$ cat config.mk
export PLATFORM = asap7
export DESIGN_NAME = spi_master
export DESIGN_NICKNAME = d
export VERILOG_FILES = /design/src/rtl/spi_master.sv
export SDC_FILE = /design/constraint.sdc
export NUM_CORES = 1
export LEC_CHECK = 0
export BUFFER_PORTS_ARGS = -buffer_cell BUFx2_ASAP7_75t_R
export CAP_MARGIN = 10
export CORE_MARGIN = 1.5
export CORE_UTILIZATION = 30
export CORNER = TC
export DETAILED_ROUTE_END_ITERATION = 16
export PLACE_DENSITY = 0.59
export SYNTH_ARGS = -nofsm -noshare
export SYNTH_HDL_FRONTEND = slang
export SYNTH_SLANG_ARGS = --single-unit
$ cat constraint.sdc
# times in ps, capacitances in fF
create_clock -name clk -period 560 [get_ports clk]
set_clock_uncertainty 10 [all_clocks]
set_input_delay 112 -clock clk [delete_from_list [all_inputs] [get_ports clk]]
set_output_delay 112 -clock clk [all_outputs]
set_load 1 [all_outputs]
$ cat src/rtl/spi_master.sv
// Memory-mapped SPI master (mode 0, MSB first) with a small TX FIFO and a
// single-byte RX holding register, programmable sclk divider and software CS.
module spi_master #(
    parameter int          DEPTH     = 4,
    parameter logic [7:0]  DIV_RESET = 8'd7
) (
    input  logic        clk,
    input  logic        reset,
    input  logic [31:0] address_in,
    input  logic        sel_in,
    input  logic        read_in,
    output logic [31:0] read_value_out,
    input  logic [3:0]  write_mask_in,
    input  logic [31:0] write_value_in,
    output logic        ready_out,
    output logic        sclk_out,
    output logic        mosi_out,
    input  logic        miso_in,
    output logic        csn_out
);

    localparam int PW = $clog2(DEPTH);
    localparam int CW = $clog2(DEPTH + 1);
    localparam logic [PW-1:0] PTR_ONE = 1;
    localparam logic [CW-1:0] CNT_ONE = 1;
    localparam logic [CW-1:0] CNT_FULL = CW'(DEPTH);

    typedef enum logic [1:0] {S_IDLE, S_LOW, S_HIGH} state_t;

    state_t      r_state, w_state_nx;
    logic [7:0]  r_cnt, w_cnt_nx;
    logic [2:0]  r_bit, w_bit_nx;
    logic [7:0]  r_tx_sh, w_tx_nx;
    logic [7:0]  r_rx_sh, w_rx_nx;
    logic        r_sclk, w_sclk_nx;
    logic        r_mosi, w_mosi_nx;
    logic        w_pop, w_done;

    logic [7:0]    r_mem [DEPTH];
    logic [PW-1:0] r_wr_ptr, r_rd_ptr;
    logic [CW-1:0] r_count;
    logic [7:0]    w_head;

    logic [7:0]  r_div;
    logic        r_cs;
    logic [7:0]  r_rx_data;
    logic        r_rx_valid, r_rx_overrun, r_tx_overflow;

    logic w_wr, w_wr_data, w_wr_stat, w_wr_div, w_wr_cs, w_rd_data;
    logic w_full, w_empty, w_busy, w_push_ok;
    logic w_unused;

    assign w_wr      = sel_in & write_mask_in[0];
    assign w_wr_data = w_wr & (address_in[3:2] == 2'd0);
    assign w_wr_stat = w_wr & (address_in[3:2] == 2'd1);
    assign w_wr_div  = w_wr & (address_in[3:2] == 2'd2);
    assign w_wr_cs   = w_wr & (address_in[3:2] == 2'd3);
    assign w_rd_data = sel_in & read_in & (address_in[3:2] == 2'd0);

    assign w_full    = (r_count == CNT_FULL);
    assign w_empty   = (r_count == '0);
    assign w_busy    = (r_state != S_IDLE) | ~w_empty;
    // A pop in the same cycle frees a slot, so a full FIFO still accepts the push.
    assign w_push_ok = w_wr_data & (~w_full | w_pop);
    assign w_head    = r_mem[r_rd_ptr];

    assign w_unused = ^{address_in[31:4], address_in[1:0], write_mask_in[3:1],
                        write_value_in[31:8]};

    always_ff @(posedge clk or posedge reset) begin
        if (reset) begin
            r_state <= S_IDLE;
            r_cnt   <= '0;
            r_bit   <= '0;
            r_tx_sh <= '0;
            r_rx_sh <= '0;
            r_sclk  <= 1'b0;
            r_mosi  <= 1'b0;
        end else begin
            r_state <= w_state_nx;
            r_cnt   <= w_cnt_nx;
            r_bit   <= w_bit_nx;
            r_tx_sh <= w_tx_nx;
            r_rx_sh <= w_rx_nx;
            r_sclk  <= w_sclk_nx;
            r_mosi  <= w_mosi_nx;
        end
    end

    always_comb begin
        w_state_nx = r_state;
        w_cnt_nx   = r_cnt;
        w_bit_nx   = r_bit;
        w_tx_nx    = r_tx_sh;
        w_rx_nx    = r_rx_sh;
        w_sclk_nx  = r_sclk;
        w_mosi_nx  = r_mosi;
        w_pop      = 1'b0;
        w_done     = 1'b0;
        case (r_state)
            S_IDLE: begin
                if (!w_empty) begin
                    w_pop      = 1'b1;
                    w_tx_nx    = w_head;
                    w_mosi_nx  = w_head[7];
                    w_bit_nx   = '0;
                    w_cnt_nx   = r_div;
                    w_state_nx = S_LOW;
                end
            end
            S_LOW: begin
                if (r_cnt == 8'd0) begin
                    w_sclk_nx  = 1'b1;
                    w_rx_nx    = {r_rx_sh[6:0], miso_in};
                    w_cnt_nx   = r_div;
                    w_state_nx = S_HIGH;
                end else begin
                    w_cnt_nx = r_cnt - 8'd1;
                end
            end
            S_HIGH: begin
                if (r_cnt == 8'd0) begin
                    w_sclk_nx = 1'b0;
                    if (r_bit == 3'd7) begin
                        w_done     = 1'b1;
                        w_state_nx = S_IDLE;
                    end else begin
                        w_tx_nx    = {r_tx_sh[6:0], 1'b0};
                        w_mosi_nx  = r_tx_sh[6];
                        w_bit_nx   = r_bit + 3'd1;
                        w_cnt_nx   = r_div;
                        w_state_nx = S_LOW;
                    end
                end else begin
                    w_cnt_nx = r_cnt - 8'd1;
                end
            end
            default: w_state_nx = S_IDLE;
        endcase
    end

    always_ff @(posedge clk) begin
        if (w_push_ok) r_mem[r_wr_ptr] <= write_value_in[7:0];
    end

    always_ff @(posedge clk or posedge reset) begin
        if (reset) begin
            r_wr_ptr <= '0;
            r_rd_ptr <= '0;
            r_count  <= '0;
        end else begin
            if (w_push_ok) r_wr_ptr <= r_wr_ptr + PTR_ONE;
            if (w_pop)     r_rd_ptr <= r_rd_ptr + PTR_ONE;
            case ({w_push_ok, w_pop})
                2'b10:   r_count <= r_count + CNT_ONE;
                2'b01:   r_count <= r_count - CNT_ONE;
                default: r_count <= r_count;
            endcase
        end
    end

    always_ff @(posedge clk or posedge reset) begin
        if (reset) begin
            r_div         <= DIV_RESET;
            r_cs          <= 1'b1;
            r_rx_data     <= '0;
            r_rx_valid    <= 1'b0;
            r_rx_overrun  <= 1'b0;
            r_tx_overflow <= 1'b0;
        end else begin
            if (w_wr_div) r_div <= write_value_in[7:0];
            if (w_wr_cs)  r_cs  <= write_value_in[0];
            if (w_wr_stat && write_value_in[4]) r_rx_overrun  <= 1'b0;
            if (w_wr_stat && write_value_in[5]) r_tx_overflow <= 1'b0;
            if (w_wr_data && w_full && !w_pop)  r_tx_overflow <= 1'b1;
            // A DATA read landing on the completion edge consumes the old byte, so no overrun.
            if (w_done) begin
                r_rx_data  <= r_rx_sh;
                r_rx_valid <= 1'b1;
                if (r_rx_valid && !w_rd_data) r_rx_overrun <= 1'b1;
            end else if (w_rd_data) begin
                r_rx_valid <= 1'b0;
            end
        end
    end

    always_comb begin
        read_value_out = '0;
        if (sel_in) begin
            case (address_in[3:2])
                2'd0: read_value_out = {24'b0, r_rx_data};
                2'd1: read_value_out = {19'b0, 5'(r_count), 2'b0, r_tx_overflow,
                                        r_rx_overrun, w_empty, w_full, r_rx_valid, w_busy};
                2'd2: read_value_out = {24'b0, r_div};
                default: read_value_out = {31'b0, r_cs};
            endcase
        end
    end

    assign ready_out = sel_in;
    assign sclk_out  = r_sclk;
    assign mosi_out  = r_mosi;
    assign csn_out   = r_cs;

endmodule
-- Word level (Yosys, flattened, before mapping)
Memory sizes are Yosys's and may differ from the RTL's.
Cells that the tools add are included.
W data, S select, Z words.
- register bits: 57
- RAM bits: 32
- input bits: 73
- output and inout port bits: 36
- logic and storage cells: 114
- memories kept: 1
- memory list (name ; depth ; width ; read ports ; clocked after Yosys merged registers in ; wr ports ; RTL line ; text):
    r_mem ; 4 ; 8 ; 1 ; 0 ; 1 ; 39 ; logic [7:0] r_mem [DEPTH];
- add/subtract/negate cells: 6
- eq/ne operators: 14
- multiplexer cells: 42
- bitwise operators: 12
- reductions and logical operators: 23
- operators by type and width (cell ; number):
    $pmux W11 S3 ; 1
    $mux W8 ; 4
    $pmux W8 S3 ; 1
    $mux W7 ; 3
    $mux W1 ; 20
    $pmux W7 S2 ; 1
    $pmux W3 S2 ; 2
    $reduce_bool A2 Y1 ; 6
    $mux W11 ; 1
    $mux W3 ; 3
    $reduce_and A3 Y1 ; 3
    $and A1 B1 Y1 ; 8
    $eq A2 B2 Y1 const B ; 4
    $logic_not A8 Y1 ; 1
    $ne A2 B2 Y1 const B ; 4
    $sub A8 B1 Y8 const B ; 1
    $add A3 B1 Y3 const B ; 2
    $eq A2 B1 Y1 const B ; 3
    $eq A3 B3 Y1 const B ; 2
    $mux W2 ; 3
    $pmux W2 S3 ; 1
    $logic_and A1 B1 Y1 ; 5
    $add A2 B1 Y2 const B ; 2
    $logic_not A2 Y1 ; 2
    other kinds (10) ; 14

-- Depth between registers and ports, before layout
Gate-level depths: netlist of the first run.
- word-level depth: 7
- mapped depth: 9
- mapped depth without buffers: 5

-- Worst setup path after synthesis of the first run
Ideal clock, no wire load.
- path type: input to output
- from: in address_in[2]
- to: out read_value_out[1]
- arrival time: 227.0 ps
- required time: 438.0 ps
- setup slack: 211.0 ps
- stages on the path: 5
- buffers on the path: 1
- cell sequence: BUFx6f > INVx1 > NAND2x1 > OAI22x1 > AND2x2
- cells in the longest elaborated chain, start to end: 3
- elaborated cells between the ends (all ways): 5
- those cells by class: eq/ne: 2; mux: 2; reduce/logical: 1
- RTL lines (item ; RTL line ; text):
    from (decl) ; 9 ; input logic [31:0] address_in,
    $eq A2 B2 Y1, or another cell as far along ; 190 ; case (address_in[3:2])
    $pmux W11 S3 (*) ; 190 ;
    $mux W11 (*) ; 189 ; if (sel_in) begin
    to (decl) ; 12 ; output logic [31:0] read_value_out,
Mark *: on every way between the ends. The rest lies on a longest branch, timed or not.

-- Final worst setup path of the first run
- from: in address_in[3]
- to: out read_value_out[2]
Same word-level chain as after synthesis.

==> metrics.md, run 1 <==
| Metric | Value |
|---|---|
| Worst Path Required | `438 ps` |
| Floorplan Core Area | `231 um^2` |
| DRC Markers | `0` |
| Top cell type's share of synthesized area | `0.306` |
| Setup violators final | `0` |
| Fmax | `around 2.3 GHz` |
| Max Slew Vio Count | `0` |
| Synth warn | `1` |
| Post-synthesis sequential area ratio | `0.439` |
| Avg Inst Size Synth | `0.138 um^2` |
| Clock Path Buffers | `2` |
| GRT Overall Usage | `0.0482` |
| Fillers | `1101` |
| # resized after CTS | `0` |
| Nets | `650` |
| # clock sinks | `89` |
| WP data arrival | `315 ps` |
| Worst Reg-to-Reg Cells | `4` |
| Ys flop type | `DFFASRHQNx1` |
| Most common cell after layout, fill and taps aside | `NAND2x1` |
| CP dominant cell by count | `BUFx2` |
| VDD IR max | `2410 uV` |
| First-pass GRT wire length | `around 2100 um` |
| Final hold violations | `0` |
| Cts bufs inserted | `9` |
| Worst hold start | `r_rx_data[1]` |
| Hold path endpoint | `r_rx_data[1]` |
| Crit-path slowest cell | `INVx1` |
| GPL Wtd Cong | `0.509` |
| Vias in the first global route | `4219` |
| Reg-to-Reg Start | `r_state[0]` |
| Post-DP HPWL | `between 900 and 1000 um` |
| Status | `finished, final reports clean` |
| R2R setup slack | `217 ps` |
| Hold crit path type | `reg -> reg` |
| P_leak | `58.2 nW` |
| DRT Pass-1 Iters | `2` |
| Core Util, Final | `0.332` |
| IO buf count | `30` |
| Hold Path Depth | `1` |
| Total area of sequential cells | `30.9 um^2` |
| Worst path top cell family by delay | `buffers and inverters` |
| Crit start category | `primary input` |
| Die Y | `18.3 um` |
| Commonest cells after routing, fill and taps aside | `NAND2x1, OA21x2, DFFASRHQNx1, TIEHIx1, INVx1` |
| Die area | `336 um^2` |
| Synth area leader | `DFFASRHQNx1` |
| DIE WIDTH | `between 15 and 20 um` |
| Number of synthesized register bits | `between 80 and 90` |
| RR Endpoint | `r_mem[2][7]` |
| Worst path max stage delay | `48 ps` |
| Cell area after technology mapping | `70.5 um^2` |
| Post-route minimum period | `437 ps` |
| Total routed wirelength | `1310 um` |
| Total number of vias | `4470` |
| Vias per cell | `6.44` |
| Area of the multi-input gates | `32.3 um^2` |
| Pwr Density | `9450 nW/um^2` |
| Period utilization | `0.780` |
| Initial DRC Count | `104` |
| Buf/Inv on CP | `3` |
| Power, Total | `about 0.72 mW` |
| Root Driver | `BUFx4` |
| Worst skew pair latency | `66 ps` |
| Share of cells above drive strength 1 | `0.294` |
| Syn Inst Count | `~510` |
| Postcts setup bufs | `0` |
| Clk pin slew, worst setup/hold paths | `28 ps` |
| Worst Path Max Fanout | `13` |
| CTS Hold Bufs | `0` |
| Synth area leaders | `DFFASRHQNx1, DFFHQNx1, NAND2x1` |
| RSZ-0062 raised after global routing | `false` |
| Max-slew headroom | `0.364` |
| WL per Instance | `about 1.9 um` |
| Setup CP Type | `in -> out` |
| Ys async rst share | `0.640` |
| Layout area overhead | `8.70%` |
| IO Count | `109` |
| Antenna viol nets, final | `0` |
| Initial Utilization | `0.305` |
| Unique masters post-synth | `37` |
| Fin Setup TNS | `0 ps` |
| Largest net degree at the start of global routing | `43` |
| Cell Chain, Critical Path | `BUFx2, INVx1, AND2x2, AND4x1, OA21x2, BUFx2` |
| H-tree depth | `3` |
| Row Count | `56` |
| N_diodes | `0` |
| Slew @ Worst Pin | `about 200 ps` |
| Total gr overflow | `0` |
| CTS tree | `done` |
| CP Capture Type | `primary output` |
| MaxCap Viol Count | `0` |
[cell families (layout without fill, tap and decap cells)]
kind of cell | Yosys count | count (layout) | share of synthesized area
AOI/OAI and AO/OA | 145 | 145 | 0.226
xor gates and xnor gates | 6 | 6 | 0.0136
buffers and inverters | 103 | 96 | 0.102
DFF | 89 | 89 | 0.439
other | 2 | 78 | 0.00124
and+or+nand+nor | 168 | 168 | 0.218
[per-layer routing]
layer | wire length (um) | track usage | up-vias
M1 | - | - | 1740
M2 | 534 | 0.108 | 2494
M3 | 649 | 0.0963 | 187
M4 | 78 | 0.0113 | 49
M5 | 47 | 0.0193 | 0
M6 | 0 | 0 | 0
M7 | 0 | 0 | -
[area by class of cell]
class | instances | area share
Tap cell | 112 | 0.0426
Tie cell | 78 | 0.0445
Multi-Input combinational cell | 319 | 0.422
Clock buffer | 12 | 0.0249
Sequential cell | 89 | 0.403
Timing Repair Buffer | 32 | 0.0308
Clock inverter | 4 | 0.00456
Inverter | 48 | 0.0276
[where the power goes]
part	internal [mW]	switching [mW]	total, mW	leakage (nW)
combinational	0.152	0.0977	0.250	38.2
sequential	0.270	0.0659	0.336	16.9
clock	0.0712	0.0684	0.140	3.05
total	0.493	0.232	0.725	58.2
[worst max path at each step]
| stage | start | endpoint | slack (ps) | cells past startpoint |
|---|---|---|---|---|
| floorplan | address_in[2] | read_value_out[1] | 211 | 5 |
| global placement | address_in[3] | read_value_out[2] | 118 | 6 |
| detailed placement | address_in[3] | read_value_out[2] | 120 | 6 |
| CTS | address_in[3] | read_value_out[2] | 119 | 6 |
| global route | address_in[3] | read_value_out[2] | 114 | 6 |
| finish | address_in[3] | read_value_out[2] | 123 | 6 |
[through the flow]
stage,hold slack (ps),cell area [um^2],std cells,setup slack [ps]
6_report,46.5,76.7,694,123
5_1_grt,48.2,76.7,694,114
4_1_cts,46.6,76.7,694,119
3_5_place_dp,47.3,74.4,678,120
3_3_place_gp,47.1,74.4,678,118
2_1_floorplan,44.7,73.9,589,211
[cells in the mapped netlist (2+ instances only)]
cell,number
NAND2x1,72
OA21x2,58
DFFASRHQNx1,57
INVx1,48
BUFx2,37
DFFHQNx1,32
AND2x2,25
OA211x2,19
AND3x1,18
AOI21x1,18
AO21x1,17
NOR2x1,17
OR3x1,15
BUFx6f,14
OAI21x1,9
AO21x2,8
OAI22x1,8
AND4x1,7
OR4x1,6
XNOR2x2,5
BUFx3,4
AOI22x1,2
NAND2x2,2
NOR3x1,2
[registers in the layout, indices dropped and copies added, names as in the netlist, 2 cells and up]
| name | flops |
|---|---|
| r_rd_ptr | 2 |
| r_rx_sh | 8 |
| r_div | 8 |
| r_cnt | 8 |
| r_mem | 32 |
| r_bit | 3 |
| r_state | 2 |
| r_wr_ptr | 2 |
| r_rx_data | 8 |
| r_count | 3 |
| r_tx_sh | 7 |
Note: power is estimated with default switching activity, not from simulation.
==> run 2, diff against run 1 <==
==> constraint.sdc (replaced) <==
# times in ps, capacitances in fF
create_clock -name clk -period 410 [get_ports clk]
set_clock_uncertainty 10 [all_clocks]
set_input_delay 82 -clock clk [delete_from_list [all_inputs] [get_ports clk]]
set_output_delay 82 -clock clk [all_outputs]
set_load 1 [all_outputs]
==> run 2 against run 1 <==
Against the previous run: count of clock-buffer cells in the layout increased by 1; sequential power increased by 35%; register-to-register slack got worse by 150 ps; core utilization decreased by 0.051 points; sequential share of layout area increased by 0.061 points; setup slack got worse by 95 ps; sequential cell count unchanged; first-iteration DRC count decreased by 11%; critical endpoint is now read_value_out[3]; largest power group unchanged.
==> metrics.md, run 2 (synthesis gave the netlist of run 1 again) <==
| Metric | Value |
|---|---|
| Status | `finished, final reports clean` |
| WP data arrival | `290 ps` |
| NetSw | `0.314 mW` |
| Largest Register | `r_mem` |
| # resized after CTS | `0` |
| DIE WIDTH | `18.3 um` |
| Core Util, Final | `0.331` |
| Crit start category | `flip-flop` |
| Postcts setup bufs | `0` |
| Die area | `336 um^2` |
| Worst Reg-to-Reg Cells | `4` |
| CTS tree | `done` |
| Fin Setup TNS | `0 ps` |
| CTS Hold Bufs | `0` |
| VDD IR max | `3110 uV` |
| Placed cells | `roughly 680` |
| Vias per cell | `6.49` |
| MaxCap Viol Count | `0` |
| DRC Markers | `0` |
| Max reg flops | `32` |
| Combinational share of power | `0.360` |
| Initial DRC Count | `93` |
| Clk pin slew, worst setup/hold paths | `between 20 and 30 ps` |
| Period utilization | `0.932` |
| Total number of vias | `about 4500` |
| IO buf count | `30` |
| Vias in the first global route | `4171` |
| Max-slew headroom | `0.498` |
| Setup violators final | `0` |
| Floorplan Core Area | `231 um^2` |
| RSZ-0062 raised after global routing | `false` |
| Clock share of power | `0.172` |
| CP Capture Type | `primary output` |
| Hold Path Depth | `2` |
| Worst slack at placement | `49.9 ps` |
| Cts bufs inserted | `9` |
| N_diodes | `0` |
| DRT Pass-1 Iters | `2` |
| Sequential Power Share | `0.468` |
| Total gr overflow | `0` |
| Fmax | `~2.6 GHz` |
| Commonest cells after routing, fill and taps aside | `NAND2x1, OA21x2, DFFASRHQNx1, TIEHIx1, INVx1` |
| First-pass GRT wire length | `approximately 2100 um` |
| IO Count | `109` |
| Initial Utilization | `0.305` |
| Switching Fraction | `0.324` |
| Worst Path Max Fanout | `8` |
| WL per Instance | `about 1.9 um` |
| H-tree depth | `3` |
| Die Y | `18.3 um` |
| Share of cells above drive strength 1 | `0.297` |
| Antenna viol nets, final | `0` |
| Row Count | `56` |
| GPL Wtd Cong | `approximately 0.52` |
| Hold crit path type | `in -> reg` |
| Setup CP Type | `reg -> out` |
| # clock sinks | `89` |
| GRT Overall Usage | `0.0486` |
| Post-DP HPWL | `around 1000 um` |
| Pwr Density | `approximately 13000 nW/um^2` |
| Clock Path Buffers | `2` |
| Slew @ Worst Pin | `161 ps` |
| Setup WS post-layout | `roughly 28 ps` |
| Max Slew Vio Count | `0` |
| R2R setup slack | `slightly below 70 ps` |
| Post-route minimum period | `~380 ps` |
| Layout area overhead | `8.54%` |
| Total routed wirelength | `1330 um` |
| Nets | `approximately 650` |
| P_int | `0.654 mW` |
| Worst skew pair latency | `66 ps` |
| P_leak | `57.9 nW` |
| Largest net degree at the start of global routing | `34` |
| Final Non-Filler Cells | `697` |
| Most common cell after layout, fill and taps aside | `NAND2x1` |
| Final hold violations | `0` |
| Root Driver | `BUFx4` |
| Worst Path Required | `318 ps` |
[run 2: cell types whose count changed in the layout (fill, tap and decap cells not counted), sizes merged]
cell,delta
BUF,+4
INV,-1
[run 2: layout make-up]
cell class / count / area (um^2)
clock inverters: 3 / 0.248
tie cells: 78 / 3.41
flip-flops and latches: 89 / 30.9
repair buffers: 35 / 2.62
clock buffers: 13 / 1.63
well taps: 112 / 3.27
inverters: 48 / 2.11
multi-input cells: 319 / 32.3
fillers: 1108 / 155
[run 2: metrics by stage]
step	hold WS (ps)	total power, mW	instance area (um^2)
after global placement	46.8	0.804	74.7
after floorplan	44.7	0.784	73.9
after detailed placement	46.9	0.811	74.7
after CTS	22.7	0.972	76.6
final	25.2	0.968	76.6
after global routing	19.4	1.01	76.6
[run 2: worst paths after layout]
kind / from / endpoint
min: miso_in / r_rx_sh[0]
max in group asynchronous: reset / r_tx_sh[4]
max: r_count[0] / read_value_out[3]
min reg2reg: r_tx_sh[0] / r_tx_sh[0]
min in group asynchronous: reset / r_rx_data[7]
max reg2reg: r_state[0] / r_mem[2][3]
[run 2: worst max-delay path, cell delays in order (launching register included)]
cell	delay (ps)
DFFASRHQNx1	89
AND3x1	58
AO32x1	37
AND2x2	22
BUFx2	19
[run 2: metal layers]
layer | track usage | routed length, um
M2 | 0.109 | 539
M3 | 0.0983 | 665
M4 | 0.0137 | 83
M5 | 0.0151 | 42
M6 | 0 | 0
M7 | 0 | 0
[run 2: power groups by stage]
stage | Combinational [mW] | Sequential (mW) | Clock [mW]
2_1_floorplan | 0.343 | 0.441 | 0
3_3_place_gp | 0.344 | 0.460 | 0
3_5_place_dp | 0.349 | 0.462 | 0
4_1_cts | 0.350 | 0.453 | 0.169
5_1_grt | 0.368 | 0.460 | 0.177
6_report | 0.348 | 0.453 | 0.167
==> run 3, diff against run 2 <==
==> constraint.sdc (replaced) <==
# times in ps, capacitances in fF
create_clock -name clk -period 355 [get_ports clk]
set_clock_uncertainty 10 [all_clocks]
set_input_delay 71 -clock clk [delete_from_list [all_inputs] [get_ports clk]]
set_output_delay 71 -clock clk [all_outputs]
set_load 1 [all_outputs]
==> run 3 against run 2 <==
Against the previous run: setup slack worse by 15 ps; cell area rose by 1.9%; global-route usage hardly changed; core utilization is 0.62 points higher; largest power group unchanged.
==> metrics.md, run 3 (synthesis gave the netlist of run 1 again) <==
| Metric | Value |
|---|---|
| N_diodes | `0` |
| Hold crit path type | `in -> reg` |
| RSZ-0062 raised after global routing | `false` |
| WP data arrival | `approximately 260 ps` |
| IO buf count | `30` |
| WL per Instance | `1.87 um` |
| Initial DRC Count | `85` |
| Max-slew headroom | `0.528` |
| CTS tree | `done` |
| Initial Utilization | `0.305` |
| IO Count | `109` |
| Worst Path Required | `roughly 270 ps` |
| Period utilization | `0.964` |
| Area of the multi-input gates | `32.3 um^2` |
| Fin Setup TNS | `0 ps` |
| Layout area overhead | `10.6%` |
| Total gr overflow | `0` |
| Fillers | `1065` |
| Post-route minimum period | `between 300 and 400 ps` |
| Gr busiest metal | `M2` |
| P_leak | `60.6 nW` |
| Grt M2 use | `0.109` |
| GPL Wtd Cong | `roughly 0.52` |
| GR Util M3 | `0.0988` |
| Commonest cells after routing, fill and taps aside | `NAND2x1, OA21x2, DFFASRHQNx1, TIEHIx1, INVx1` |
| Total area of sequential cells | `about 31 um^2` |
| GRT Overall Usage | `0.0487` |
| DRC Markers | `0` |
| CP Capture Type | `primary output` |
| Postcts setup bufs | `0` |
| Setup CP Type | `reg -> out` |
| Largest Register | `r_mem` |
| Largest net degree at the start of global routing | `32` |
| Die Y | `18.3 um` |
| H-tree depth | `3` |
| Fmax | `between 2 and 3 GHz` |
| MaxCap Viol Count | `0` |
| CTS Hold Bufs | `0` |
| # clock sinks | `89` |
| Setup violators final | `0` |
| P_int | `slightly below 0.8 mW` |
| Vias per cell | `approximately 6.4` |
| Clk pin slew, worst setup/hold paths | `27 ps` |
| DRT Pass-1 Iters | `3` |
| NetSw | `0.365 mW` |
| First-pass GRT wire length | `2150 um` |
| Max reg flops | `32` |
| Root Driver | `BUFx4` |
| Vias in the first global route | `4311` |
| Share of cells above drive strength 1 | `0.314` |
| Most common cell after layout, fill and taps aside | `NAND2x1` |
| Die area | `336 um^2` |
| Total routed wirelength | `~1300 um` |
| Max Slew Vio Count | `0` |
| Floorplan Core Area | `231 um^2` |
| Sequential Power Share | `0.445` |
| Placed cells | `a little under 700` |
| Crit start category | `flip-flop` |
| Final hold violations | `0` |
| Row Count | `56` |
| Worst skew pair latency | `65 ps` |
| Worst Path Max Fanout | `8` |
| Nets | `667` |
| Slew @ Worst Pin | `151 ps` |
| Cts bufs inserted | `9` |
| VDD IR max | `3400 uV` |
| Switching Fraction | `0.320` |
| Combinational share of power | `0.379` |
| Total number of vias | `4537` |
| Clock share of power | `0.176` |
| Final Non-Filler Cells | `711` |
| Antenna viol nets, final | `0` |
| Pwr Density | `14700 nW/um^2` |
| Post-DP HPWL | `approximately 1000 um` |
| GR Layer Usage M4 | `0.0110` |
| DIE WIDTH | `18.3 um` |
| Status | `finished, final reports clean` |
| Clock Path Buffers | `2` |
## run 3: per-stage QoR
stage / power (mW) / utilization / hold WS, ps / area [um^2] / worst slack, ps
6_report: 1.14 / 0.338 / 15.7 / 78.0 / 12.9
4_1_cts: 1.15 / 0.337 / 12.0 / 78.0 / 3.27
3_3_place_gp: 0.944 / 0.329 / 47.3 / 76.0 / 35.7
5_1_grt: 1.19 / 0.338 / 8.73 / 78.0 / 1.83
3_5_place_dp: 0.952 / 0.329 / 47.8 / 76.0 / 35.0
2_1_floorplan: 0.905 / - / 44.7 / 73.9 / 50.1
## run 3: worst paths after layout
| check | start | endpoint | slack (ps) | cells past startpoint |
|---|---|---|---|---|
| setup / recovery | r_state[0] | read_value_out[0] | 13 | 4 |
| hold / removal | miso_in | r_rx_sh[0] | 16 | 2 |
| setup reg to reg | r_state[0] | r_mem[3][7] | 46 | 6 |
| hold reg to reg | r_tx_sh[0] | r_tx_sh[0] | 47 | 1 |
| max in group asynchronous | reset | r_tx_sh[6] | 225 | 3 |
| min in group asynchronous | reset | r_cnt[5] | 24 | 2 |
## run 3: routing by layer
metal	routed length, um	vias to the layer above	share of wire
M1	-	1774	-
M2	545	2542	0.41
M3	674	176	0.51
M4	65	45	0.049
M5	43	0	0.032
M6	0	0	0
M7	0	-	0
## run 3: layout make-up
class                           instances  share of cell area
Multi-Input combinational cell        319               0.415
Sequential cell                        89               0.397
Clock buffer                           13              0.0228
Inverter                               48              0.0271
Timing Repair Buffer                   49              0.0501
Clock inverter                          3             0.00299
Tap cell                              112              0.0419
Tie cell                               78              0.0437
## run 3: worst max-delay path: stages (launching register included)
cell	delay (ps)
DFFASRHQNx1	96
AND2x2	36
AND3x1	27
NOR2x1	14
BUFx2	21
## run 3: what timing repair did
action                                  CTS  global route
endpoints found under the hold margin     0             0
endpoints found under the setup margin    0             2
gates resized for setup                   0             1
## run 3: power groups by stage
| stage | Combinational (mW) | Clock, mW | Sequential (mW) |
|---|---|---|---|
| global route | 0.457 | 0.214 | 0.516 |
| finish | 0.433 | 0.202 | 0.508 |
| CTS | 0.434 | 0.206 | 0.509 |
| detailed placement | 0.433 | 0 | 0.519 |
| floorplan | 0.396 | 0 | 0.509 |
| global placement | 0.426 | 0 | 0.518 |
